### config.mk
export PLATFORM = asap7
export DESIGN_NAME = mem_stage_lsu
export DESIGN_NICKNAME = d
export VERILOG_FILES = /design/src/rtl/mem_stage_lsu.sv
export SDC_FILE = /design/constraint.sdc
export NUM_CORES = 1
export LEC_CHECK = 0
export ABC_AREA = 1
export ABC_CLOCK_PERIOD_IN_PS = 2030
export BUFFER_PORTS_ARGS = -buffer_cell BUFx4_ASAP7_75t_R
export CORE_MARGIN = 1
export CORE_UTILIZATION = 46
export CORNER = WC
export DETAILED_ROUTE_END_ITERATION = 8
export PLACE_DENSITY = 0.72
export SYNTH_ARGS = -nofsm -noshare
export SYNTH_HDL_FRONTEND = slang
export SYNTH_SLANG_ARGS = --single-unit
### constraint.sdc
# times in ps, capacitances in fF
create_clock -name clock -period 2030 [get_ports clock]
set_clock_uncertainty 20 [all_clocks]
set_input_delay 101.5 -clock clock [delete_from_list [all_inputs] [get_ports clock]]
set_output_delay 101.5 -clock clock [all_outputs]
set_load 2 [all_outputs]
### src/rtl/mem_stage_lsu.sv
// MEM-stage load/store unit: runs one req/gnt/rvalid bus transaction per load or store,
// stalls the pipeline while it is in flight and formats load data for MEM/WB.
module mem_stage_lsu #(
  parameter int unsigned TIMEOUT = 255
) (
  input  logic        clock,
  input  logic        reset,
  input  logic        MemReadM,
  input  logic        MemWriteM,
  input  logic [2:0]  Funct3M,
  input  logic [31:0] ALUResultM,
  input  logic [31:0] WriteDataM,
  output logic [31:0] ReadDataM,
  output logic        StallM,
  output logic        MisalignM,
  output logic        BusErrM,
  output logic        bus_req,
  output logic        bus_we,
  output logic [31:0] bus_addr,
  output logic [31:0] bus_wdata,
  output logic [3:0]  bus_wstrb,
  input  logic        bus_gnt,
  input  logic        bus_rvalid,
  input  logic [31:0] bus_rdata
);

  typedef enum logic [1:0] {IDLE, REQ, WAIT, DONE} state_t;

  localparam logic [7:0] TO_LAST = 8'(TIMEOUT - 1);

  state_t      state, stateNext;
  logic [7:0]  toCnt;
  logic [31:0] addrQ, wdataQ, rdataQ;
  logic [3:0]  wstrbQ;
  logic        weQ, errQ;
  logic [2:0]  funct3Q;

  logic        access, legal, misal, bad, acc, timeoutHit;
  logic [31:0] stWdata, shifted, loadFmt;
  logic [3:0]  stWstrb;
  logic [15:0] halfSel;

  assign access = MemReadM | MemWriteM;

  always_comb begin
    legal = 1'b0;
    case (Funct3M)
      3'b000, 3'b001, 3'b010: legal = 1'b1;
      3'b100, 3'b101:         legal = MemReadM;
      default:                legal = 1'b0;
    endcase
  end

  assign misal = ((Funct3M[1:0] == 2'b01) && ALUResultM[0]) ||
                 ((Funct3M[1:0] == 2'b10) && (ALUResultM[1:0] != 2'b00));
  assign bad   = ~legal | misal;
  assign acc   = access & ~bad;

  always_comb begin
    stWdata = WriteDataM;
    stWstrb = 4'hF;
    case (Funct3M[1:0])
      2'b00: begin
        stWdata = {4{WriteDataM[7:0]}};
        stWstrb = 4'b0001 << ALUResultM[1:0];
      end
      2'b01: begin
        stWdata = {2{WriteDataM[15:0]}};
        stWstrb = 4'b0011 << {ALUResultM[1], 1'b0};
      end
      default: begin
        stWdata = WriteDataM;
        stWstrb = 4'hF;
      end
    endcase
  end

  // The same counter serves the grant wait and the read-data wait.
  assign timeoutHit = (toCnt == TO_LAST);

  always_comb begin
    stateNext = state;
    case (state)
      IDLE: if (acc) stateNext = REQ;
      REQ: begin
        if (bus_gnt)         stateNext = weQ ? DONE : WAIT;
        else if (timeoutHit) stateNext = DONE;
      end
      WAIT: if (bus_rvalid || timeoutHit) stateNext = DONE;
      DONE: stateNext = IDLE;
      default: stateNext = IDLE;
    endcase
  end

  always_ff @(posedge clock or posedge reset) begin
    if (reset) begin
      state   <= IDLE;
      toCnt   <= 8'd0;
      addrQ   <= 32'd0;
      wdataQ  <= 32'd0;
      rdataQ  <= 32'd0;
      wstrbQ  <= 4'd0;
      weQ     <= 1'b0;
      errQ    <= 1'b0;
      funct3Q <= 3'd0;
    end else begin
      state <= stateNext;
      case (state)
        IDLE: begin
          if (acc) begin
            addrQ   <= ALUResultM;
            weQ     <= MemWriteM;
            funct3Q <= Funct3M;
            wdataQ  <= stWdata;
            wstrbQ  <= MemWriteM ? stWstrb : 4'd0;
            toCnt   <= 8'd0;
            errQ    <= 1'b0;
            rdataQ  <= 32'd0;
          end
        end
        REQ: begin
          if (bus_gnt) begin
            toCnt <= 8'd0;
          end else begin
            toCnt <= toCnt + 8'd1;
            if (timeoutHit) errQ <= 1'b1;
          end
        end
        WAIT: begin
          toCnt <= toCnt + 8'd1;
          if (bus_rvalid)      rdataQ <= bus_rdata;
          else if (timeoutHit) errQ   <= 1'b1;
        end
        default: ;
      endcase
    end
  end

  assign shifted = rdataQ >> {addrQ[1:0], 3'b000};
  assign halfSel = addrQ[1] ? rdataQ[31:16] : rdataQ[15:0];

  always_comb begin
    case (funct3Q)
      3'b000:  loadFmt = {{24{shifted[7]}}, shifted[7:0]};
      3'b100:  loadFmt = {24'd0, shifted[7:0]};
      3'b001:  loadFmt = {{16{halfSel[15]}}, halfSel};
      3'b101:  loadFmt = {16'd0, halfSel};
      default: loadFmt = rdataQ;
    endcase
  end

  // StallM/MisalignM are combinational on the inputs, so force them low during reset.
  assign StallM    = ~reset & (((state == IDLE) & acc) | (state == REQ) | (state == WAIT));
  assign MisalignM = ~reset & (state == IDLE) & access & bad;
  assign BusErrM   = (state == DONE) & errQ;
  assign ReadDataM = (state == DONE) ? loadFmt : 32'd0;

  assign bus_req   = (state == REQ);
  assign bus_we    = weQ;
  assign bus_addr  = {addrQ[31:2], 2'b00};
  assign bus_wdata = wdataQ;
  assign bus_wstrb = wstrbQ;

endmodule
# == After elaboration in Yosys (flattened, before gate mapping) ==
# Cells that the tools add are included.
# W data, S select, Z words.
# word_totals
in_bits,105
regBits,115
mem_count,0
out_inout_bits,105
mem_bits_rw,0
mem_bits_ro,0
latchBits,0
# op_classes
bitwise,14
multipliers,0
order_cmp,0
div_mod_pow,0
n_addsub,1
mux,24
reduce_logical,18
eq_ne,19
n_shift,3
# op_table
operator,n
$pmux W32 S2,2
$pmux W32 S4,1
$mux W32,3
$shr A32 B5 Y8,1
$pmux W8 S3,1
$mux W16,1
$mux W8,2
$eq A3 B3 Y1 const B,4
$ne A2 B2 Y1 const B,5
$add A8 B1 Y8 const B,1
$eq A8 B8 Y1 const B,1
$mux W2,4
$pmux W2 S4,1
$pmux W4 S2,1
$and A1 B1 Y1,7
$eq A2 B2 Y1 const B,3
$eq A3 B1 Y1 const B,2
$logic_not A3 Y1,2
$reduce_and A3 Y1,2
$mux W1,5
$eq A2 B1 Y1 const B,2
$logic_not A2 Y1,2
$mux W4,1
$or A1 B1 Y1,4
15 further kinds,21

# == Depth between registers and ports, before layout ==
# Gate-level depths: netlist of the first run.
# logic_depth
ltp_word,11
mapped_depth,10

# == Least setup slack after synthesis of the first run ==
# Ideal clock, no wire load.
# synth_path
path_kind,input to output
startpoint,input reset
endpoint,output MisalignM
path_slack_ps,1096.7
n_path_buf,0
required_time_ps,1908.5
arrival_time_ps,811.8
path_stages,2
path_cell_list,INVx1 AND4x1
# synth_between
elab_chain_len,4
# synth_rtl
item,line_no,text
"start, declared",7,"input logic reset,"
$not A1 Y1,154,assign MisalignM = ~reset & (state == IDLE) & access & bad;
$and A1 B1 Y1 (3 in series),154,
"end, declared",15,"output logic MisalignM,"
# Every way passes these cells.

# == Final worst setup path of the first run ==
# layout_path
startpoint,register funct3Q[1]
endpoint,output ReadDataM[24]
# layout_between
elab_chain_len,3
# layout_rtl
item,line_no,text
"start, declared",36,logic [2:0] funct3Q;
"start signal, assigned",113,funct3Q <= Funct3M;
"$eq A3 B3 Y1, or another cell as far along",143,case (funct3Q)
$pmux W32 S4 (*),143,
$mux W32 (*),156,assign ReadDataM = (state == DONE) ? loadFmt : 32'd0;
"end, declared",13,"output logic [31:0] ReadDataM,"
# Every way passes the cells marked *; elsewhere a longest branch is shown, timed or not.

==> results of run 1 <==
## synth_stat cells (all sizes together)
cell | instances | area [µm²]
OR2 | 16 | 1.40
AND4 | 33 | 3.37
AND2 | 16 | 1.40
NAND3 | 74 | 11.9
OR3 | 5 | 0.437
XNOR2 | 3 | 0.481
OAI21 | 121 | 14.1
AOI21 | 41 | 4.78
INV | 151 | 6.69
TIEHI | 1 | 0.0437
AO21 | 30 | 2.62
BUF | 84 | 6.40
DFFASRHQN | 115 | 43.6
AO22 | 7 | 0.919
AOI22 | 20 | 2.92
NAND2 | 33 | 2.95
TIELO | 1 | 0.0437
NOR2 | 34 | 3.03
OAI22 | 5 | 0.729
AND3 | 2 | 0.175
NOR3 | 2 | 0.321
OA21 | 9 | 0.919
XOR2 | 1 | 0.160
## report_power, final
group	switching (mW)	total, mW	internal [mW]
clock	0.0247	0.0577	0.0329
combinational	0.0928	0.165	0.0709
sequential	0.0242	0.111	0.0868
total	0.142	0.334	0.191
## per-stage QoR
step | cell area, µm² | cells | setup WS (ps) | hold WS (ps) | utilization
finish | 140 | 1220 | 1108 | 4.47 | 0.602
global route | 140 | 1220 | 1073 | 0.0297 | 0.602
CTS | 138 | 1196 | 1110 | 1.77 | 0.595
detailed placement | 133 | 1163 | 1217 | 61.7 | 0.573
global placement | 133 | 1163 | 1231 | 60.8 | 0.573
floorplan | 114 | 919 | 1097 | 58.8 | -
## tightest hold or removal path, stage by stage
cell and delay, ps:
BUFx4 34, NAND3x1 22, OAI21x1 13
## routing by layer
metal,part of all wire,up-vias
M1,-,3065
M2,0.36,4309
M3,0.47,493
M4,0.12,109
M5,0.041,0
M6,0,0
M7,0,-
## path summary, 6_finish.rpt
path,startpoint,end,cells after the start,slack [ps]
min in group asynchronous,reset,rdataQ[18],3,18
min,ALUResultM[5],addrQ[5],3,4
max in group asynchronous,reset,bus_wdata[24],4,1777
min reg2reg,rdataQ[12],rdataQ[12],1,61
max reg2reg,state[1],bus_wdata[24],8,1208
max,funct3Q[1],ReadDataM[24],7,1108
## cells in the final DEF (no fill, tap or decap), drive strengths merged
cell type  synthesis  routed
BUF               84     260
INV              151     164
OAI21            121     121
DFFASRHQN        115     115
TIEHI              1     115
NAND3             74      74
AOI21             41      41
NOR2              34      34
AND4              33      33
NAND2             33      33
AO21              30      30
AOI22             20      20
AND2              16      16
OR2               16      16
OA21               9       9
AO22               7       7
OAI22              5       5
OR3                5       5
XNOR2              3       3
NOR3               2       2
AND3               2       2
TIELO              1       2
XOR2               1       1
## cells by family (layout without fill, tap and decap cells)
family / count (synthesis) / in the layout / share of synthesized area
buffers and inverters: 235 / 424 / 0.120
flip-flops: 115 / 115 / 0.399
other: 2 / 117 / 0.000800
XOR/XNOR: 4 / 4 / 0.00587
AO/OA/AOI/OAI: 233 / 233 / 0.247
AND/OR/NAND/NOR: 215 / 215 / 0.228
## repair_timing
| action | in CTS | in global routing |
|---|---|---|
| endpoints found under the hold margin | 10 | 24 |
| endpoints found under the setup margin | 0 | 0 |
| hold buffers | 1 | 24 |
| setup buffers | 0 | 0 |
## flip-flops by register name (all words and copies together), names as in the netlist
register / flops
funct3Q: 3
bus_wdata: 32
errQ: 1
state: 2
toCnt: 8
bus_we: 1
addrQ: 32
rdataQ: 32
bus_wstrb: 4
## final cells by class
cell class	count	area, µm²
clock inverters	13	1.24
repair buffers	241	23.8
clock buffers	19	3.75
flip-flops and latches	115	43.6
inverters	151	6.75
well taps	112	3.27
tie cells	117	5.12
fillers	1278	92.6
multi-input cells	452	52.6
==> flow_summary.json, run 1 <==
{
  "status": "finished, final reports clean",
  "via_count": 7976,
  "grt_use_m3": 0.190,
  "syn_to_final_growth_pct": 28.1,
  "grt.overflow.total": 0,
  "post_synth.cell_area_avg_um2": 0.136,
  "maxCapViolations": 0,
  "wl_m2_um": 900,
  "m4_usage": 0.0509,
  "max_slew.worst_pin.slew_ps": 267,
  "vias_per_cell": 6.54,
  "ant_nets": 0,
  "wl_um": 2470,
  "finalCritPeriodShare": 0.454,
  "crit_path_cell_trace": "INVx2, NOR2x2, OAI21x1, NOR2x1, NOR2x1, AOI21x1, BUFx4",
  "slowest_stage": "DFFASRHQNx1",
  "clk_pin_slew_ps": 22,
  "start_util": 0.470,
  "timing.final.crit_period_ps": 922,
  "cp.required_ps": 1909,
  "grtUsageTotal": 0.101,
  "min_path_type": "primary input to flop",
  "ys_ff_latch": 115,
  "grt_max_degree": 83,
  "clkSinkCount": 115,
  "ioPinCount": 210,
  "crit_arrival_ps": 801,
  "core_region_area_um2": 233,
  "grt_pass1_vias": 7518,
  "peakVddDrop_mv": 1.06,
  "rows": 56,
  "gp_congestion": 0.573,
  "drc_errors": 0,
  "yosysSeqAreaShare": 0.399,
  "fin_total_pwr_mw": 0.334,
  "clockRootBuffer": "BUFx4",
  "diodes": 0,
  "die-area_um2": 303,
  "max_stage_delay_ps": 184,
  "cp_num_buf_inv": 2,
  "m3_length_um": 1170,
  "fin_tns_setup_ps": 0,
  "finalHoldViolCount": 0,
  "final_nets": 1200,
  "maxClockFrequency_ghz": 1.08,
  "grt_pass1_wl_um": 3930,
  "maxSlewHeadroom": 0.165,
  "drv_slew": 0,
  "synth_cells": 804,
  "cp-end-kind": "output port",
  "clkLatencyLatePin_ps": 122,
  "cts_tree": "built",
  "gr-usage-m2": 0.227,
  "critical_path.top_delay_family": "simple AND/OR/NAND/NOR gates",
  "start_kind": "flop",
  "grt.busiest_layer": "M2",
  "crit_top_cell": "NOR2x1",
  "clock_path_buffers": 2,
  "dp_hpwl_um": 1870,
  "htreeDepth": 4,
  "drive_above_1_share": 0.294,
  "netlist_area_um2": 109,
  "m4_wirelength_um": 299,
  "cp_max_fo": 21,
  "rsz0062_at_grt": "no",
  "io_buffers": 207,
  "yosysWarningCount": 1,
  "p_leak_nw": 1470,
  "finalSetupViolCount": 0,
  "yosysUniqueCellTypes": 30,
  "drtPass1Iterations": 4,
  "wire_per_inst_um": 2.02,
  "drtIter0Drc": 205,
  "die_h_um": 17.4,
  "cts_buffers": 17,
  "power_density_mw_per_mm2": 2380,
  "cts_resized": 0,
  "worstSetupPathType": "flop to output port",
  "fp.dieW_um": 17.4
}
No activity file was read; power rests on OpenSTA's default activity.
==> inputs of run 2 (changes only) <==
--- a/config.mk
+++ b/config.mk
@@ -6,13 +6,13 @@
 export NUM_CORES = 1
 export LEC_CHECK = 0
 export ABC_AREA = 1
-export ABC_CLOCK_PERIOD_IN_PS = 2030
+export ABC_CLOCK_PERIOD_IN_PS = 830
 export BUFFER_PORTS_ARGS = -buffer_cell BUFx4_ASAP7_75t_R
 export CORE_MARGIN = 1
 export CORE_UTILIZATION = 46
 export CORNER = WC
 export DETAILED_ROUTE_END_ITERATION = 8
-export PLACE_DENSITY = 0.72
+export PLACE_DENSITY = 0.75
 export SYNTH_ARGS = -nofsm -noshare
 export SYNTH_HDL_FRONTEND = slang
 export SYNTH_SLANG_ARGS = --single-unit
==> constraint.sdc (replaced) <==
# times in ps, capacitances in fF
create_clock -name clock -period 830 [get_ports clock]
set_clock_uncertainty 20 [all_clocks]
set_input_delay 41.5 -clock clock [delete_from_list [all_inputs] [get_ports clock]]
set_output_delay 41.5 -clock clock [all_outputs]
set_load 2 [all_outputs]
==> run 2 against run 1 <==
The flow now finishes with violations (hold timing). Worst hold slack lost 4.6 ps. Die area stayed put. Sequential power rose by 140%. Count of clock-buffer cells in the layout is the same. Final cell count is 17% higher. Non-clock buffer count is 212 higher. Total power grew to 2.5 times the previous value. Via count rose by 15%. Highest routed layer unchanged. Critical path depth stayed put. Worst setup slack got worse by 990 ps. Routed wire length up 13%.
==> flow_summary.json, run 2 (synthesized netlist as in run 1, its figures left out) <==
{
  "clkSinkCount": 115,
  "drive_above_1_share": 0.408,
  "violations": "hold timing",
  "fillers": 1148,
  "grt_pass1_wl_um": 4400,
  "start_kind": "flop",
  "cp_num_buf_inv": 2,
  "ioPinCount": 210,
  "die-area_um2": 303,
  "grt_pass1_vias": 8787,
  "cts_tree": "built",
  "ff_latch_area_um2": 43.6,
  "cp.required_ps": 769,
  "min_path_type": "primary input to asynchronous set/reset pin",
  "p_sw_mw": 0.356,
  "ff2ff_setup_slack_ps": 266,
  "drv_slew": 0,
  "rows": 56,
  "crit_top_cell": "NOR2x1",
  "max_slew.worst_pin.slew_ps": 276,
  "diodes": 0,
  "io_buffers": 207,
  "ant_nets": 0,
  "critical_path.top_delay_family": "simple AND/OR/NAND/NOR gates",
  "finalHoldViolCount": 1,
  "grt.overflow.total": 0,
  "switching_share": 0.426,
  "worst_r2r_path_depth": 7,
  "cp_max_fo": 16,
  "r2r-start": "state[1]",
  "peakVddDrop_mv": 2.51,
  "clockRootBuffer": "BUFx4",
  "start_util": 0.470,
  "pwr-share-clk": 0.169,
  "syn_to_final_growth_pct": 42.5,
  "most-common-layout-cells": "BUFx2, BUFx4, INVx1, OAI21x1",
  "clock_path_buffers": 2,
  "cts_buffers": 17,
  "vias_per_cell": 6.38,
  "maxClockFrequency_ghz": 1.40,
  "fin_tns_setup_ps": 0,
  "gp_congestion": 0.553,
  "die_h_um": 17.4,
  "max_stage_delay_ps": 117,
  "rsz0062_at_grt": "no",
  "crit_arrival_ps": 653,
  "timing.final.crit_period_ps": 714,
  "clk_pin_slew_ps": 23,
  "fin_total_pwr_mw": 0.836,
  "clkLatencyLatePin_ps": 122,
  "status": "finished, violations left",
  "slowest_stage": "NOR2x1",
  "power_density_mw_per_mm2": 5360,
  "hold_ws_ps": -0.175,
  "cts.hold.buffers_added": 235,
  "htreeDepth": 4,
  "final_cell_area_um2": 156,
  "multi_input_comb_area_um2": 52.6,
  "fp.dieW_um": 17.4,
  "wire_per_inst_um": 1.94,
  "dp_hpwl_um": 1850,
  "worstSetupPathType": "flop to output port",
  "drtPass1Iterations": 4,
  "via_count": 9142,
  "maxCapViolations": 0,
  "final_common_cell": "BUFx2",
  "wl_um": 2780,
  "seq_power_share": 0.323,
  "intPower_mw": 0.478,
  "power_frac_comb": 0.507,
  "grtUsageTotal": 0.112,
  "post_dp_cell_area_um2": 133,
  "core_region_area_um2": 233,
  "p_leak_nw": 1690,
  "r2r_end": "addrQ[19]",
  "finalSetupViolCount": 0,
  "crit_path_cell_trace": "INVx2, NOR2x2, OAI21x1, NOR2x1, NOR2x1, AOI21x1, BUFx4",
  "maxSlewHeadroom": 0.138,
  "cts_setup_buffers": 0,
  "drtIter0Drc": 162,
  "cts_resized": 0,
  "grt_max_degree": 82,
  "final_nets": 1412,
  "cp-end-kind": "output port",
  "drc_errors": 0,
  "finalCritPeriodShare": 0.861
}
## run 2: cell type report
class / count / area share
clock buffer: 19 / 0.0240
inverter: 151 / 0.0433
tap: 112 / 0.0210
multi-input combinational: 452 / 0.337
clock inverter: 13 / 0.00917
tie: 117 / 0.0328
sequential: 115 / 0.280
timing repair buffer: 453 / 0.253
## run 2: metal layers
metal	part of all wire	up-vias	routed length, µm	global-route usage
M6	0	0	0	0
M1	-	3489	-	-
M3	0.50	619	1380	0.226
M4	0.12	116	333	0.0425
M7	0	-	0	0
M2	0.34	4918	957	0.246
M5	0.036	0	101	0.0345
## run 2: metrics by stage
stage / util / worst slack [ps] / hold slack (ps) / std cells
floorplan: - / 16.7 / 34.9 / 919
detailed placement: 0.574 / 248 / 61.5 / 1164
finish: 0.670 / 116 / -0.175 / 1432
global placement: 0.574 / 255 / 61.1 / 1164
CTS: 0.669 / 117 / 0.429 / 1431
global route: 0.670 / 92.0 / 1.40 / 1432
## run 2: power by group through the flow
stage | clock, mW | combinational (mW) | sequential [mW]
2_1_floorplan | 0 | 0.311 | 0.260
5_1_grt | 0.147 | 0.444 | 0.274
6_report | 0.141 | 0.424 | 0.270
3_3_place_gp | 0 | 0.404 | 0.271
4_1_cts | 0.143 | 0.424 | 0.270
3_5_place_dp | 0 | 0.406 | 0.271
## run 2: how the worst max path moves through the flow
stage	startpoint	slack, ps	to	cells past startpoint
CTS	funct3Q[1]	117	ReadDataM[23]	7
global placement	funct3Q[1]	255	ReadDataM[22]	7
detailed placement	funct3Q[1]	248	ReadDataM[23]	7
finish	funct3Q[1]	116	ReadDataM[27]	7
global route	funct3Q[1]	92	ReadDataM[29]	7
floorplan	reset	17	MisalignM	2
## run 2: worst min-delay path, cell delays in order
cell and delay [ps]:
BUFx2 23, BUFx4 37, BUFx2 32, INVx4 56
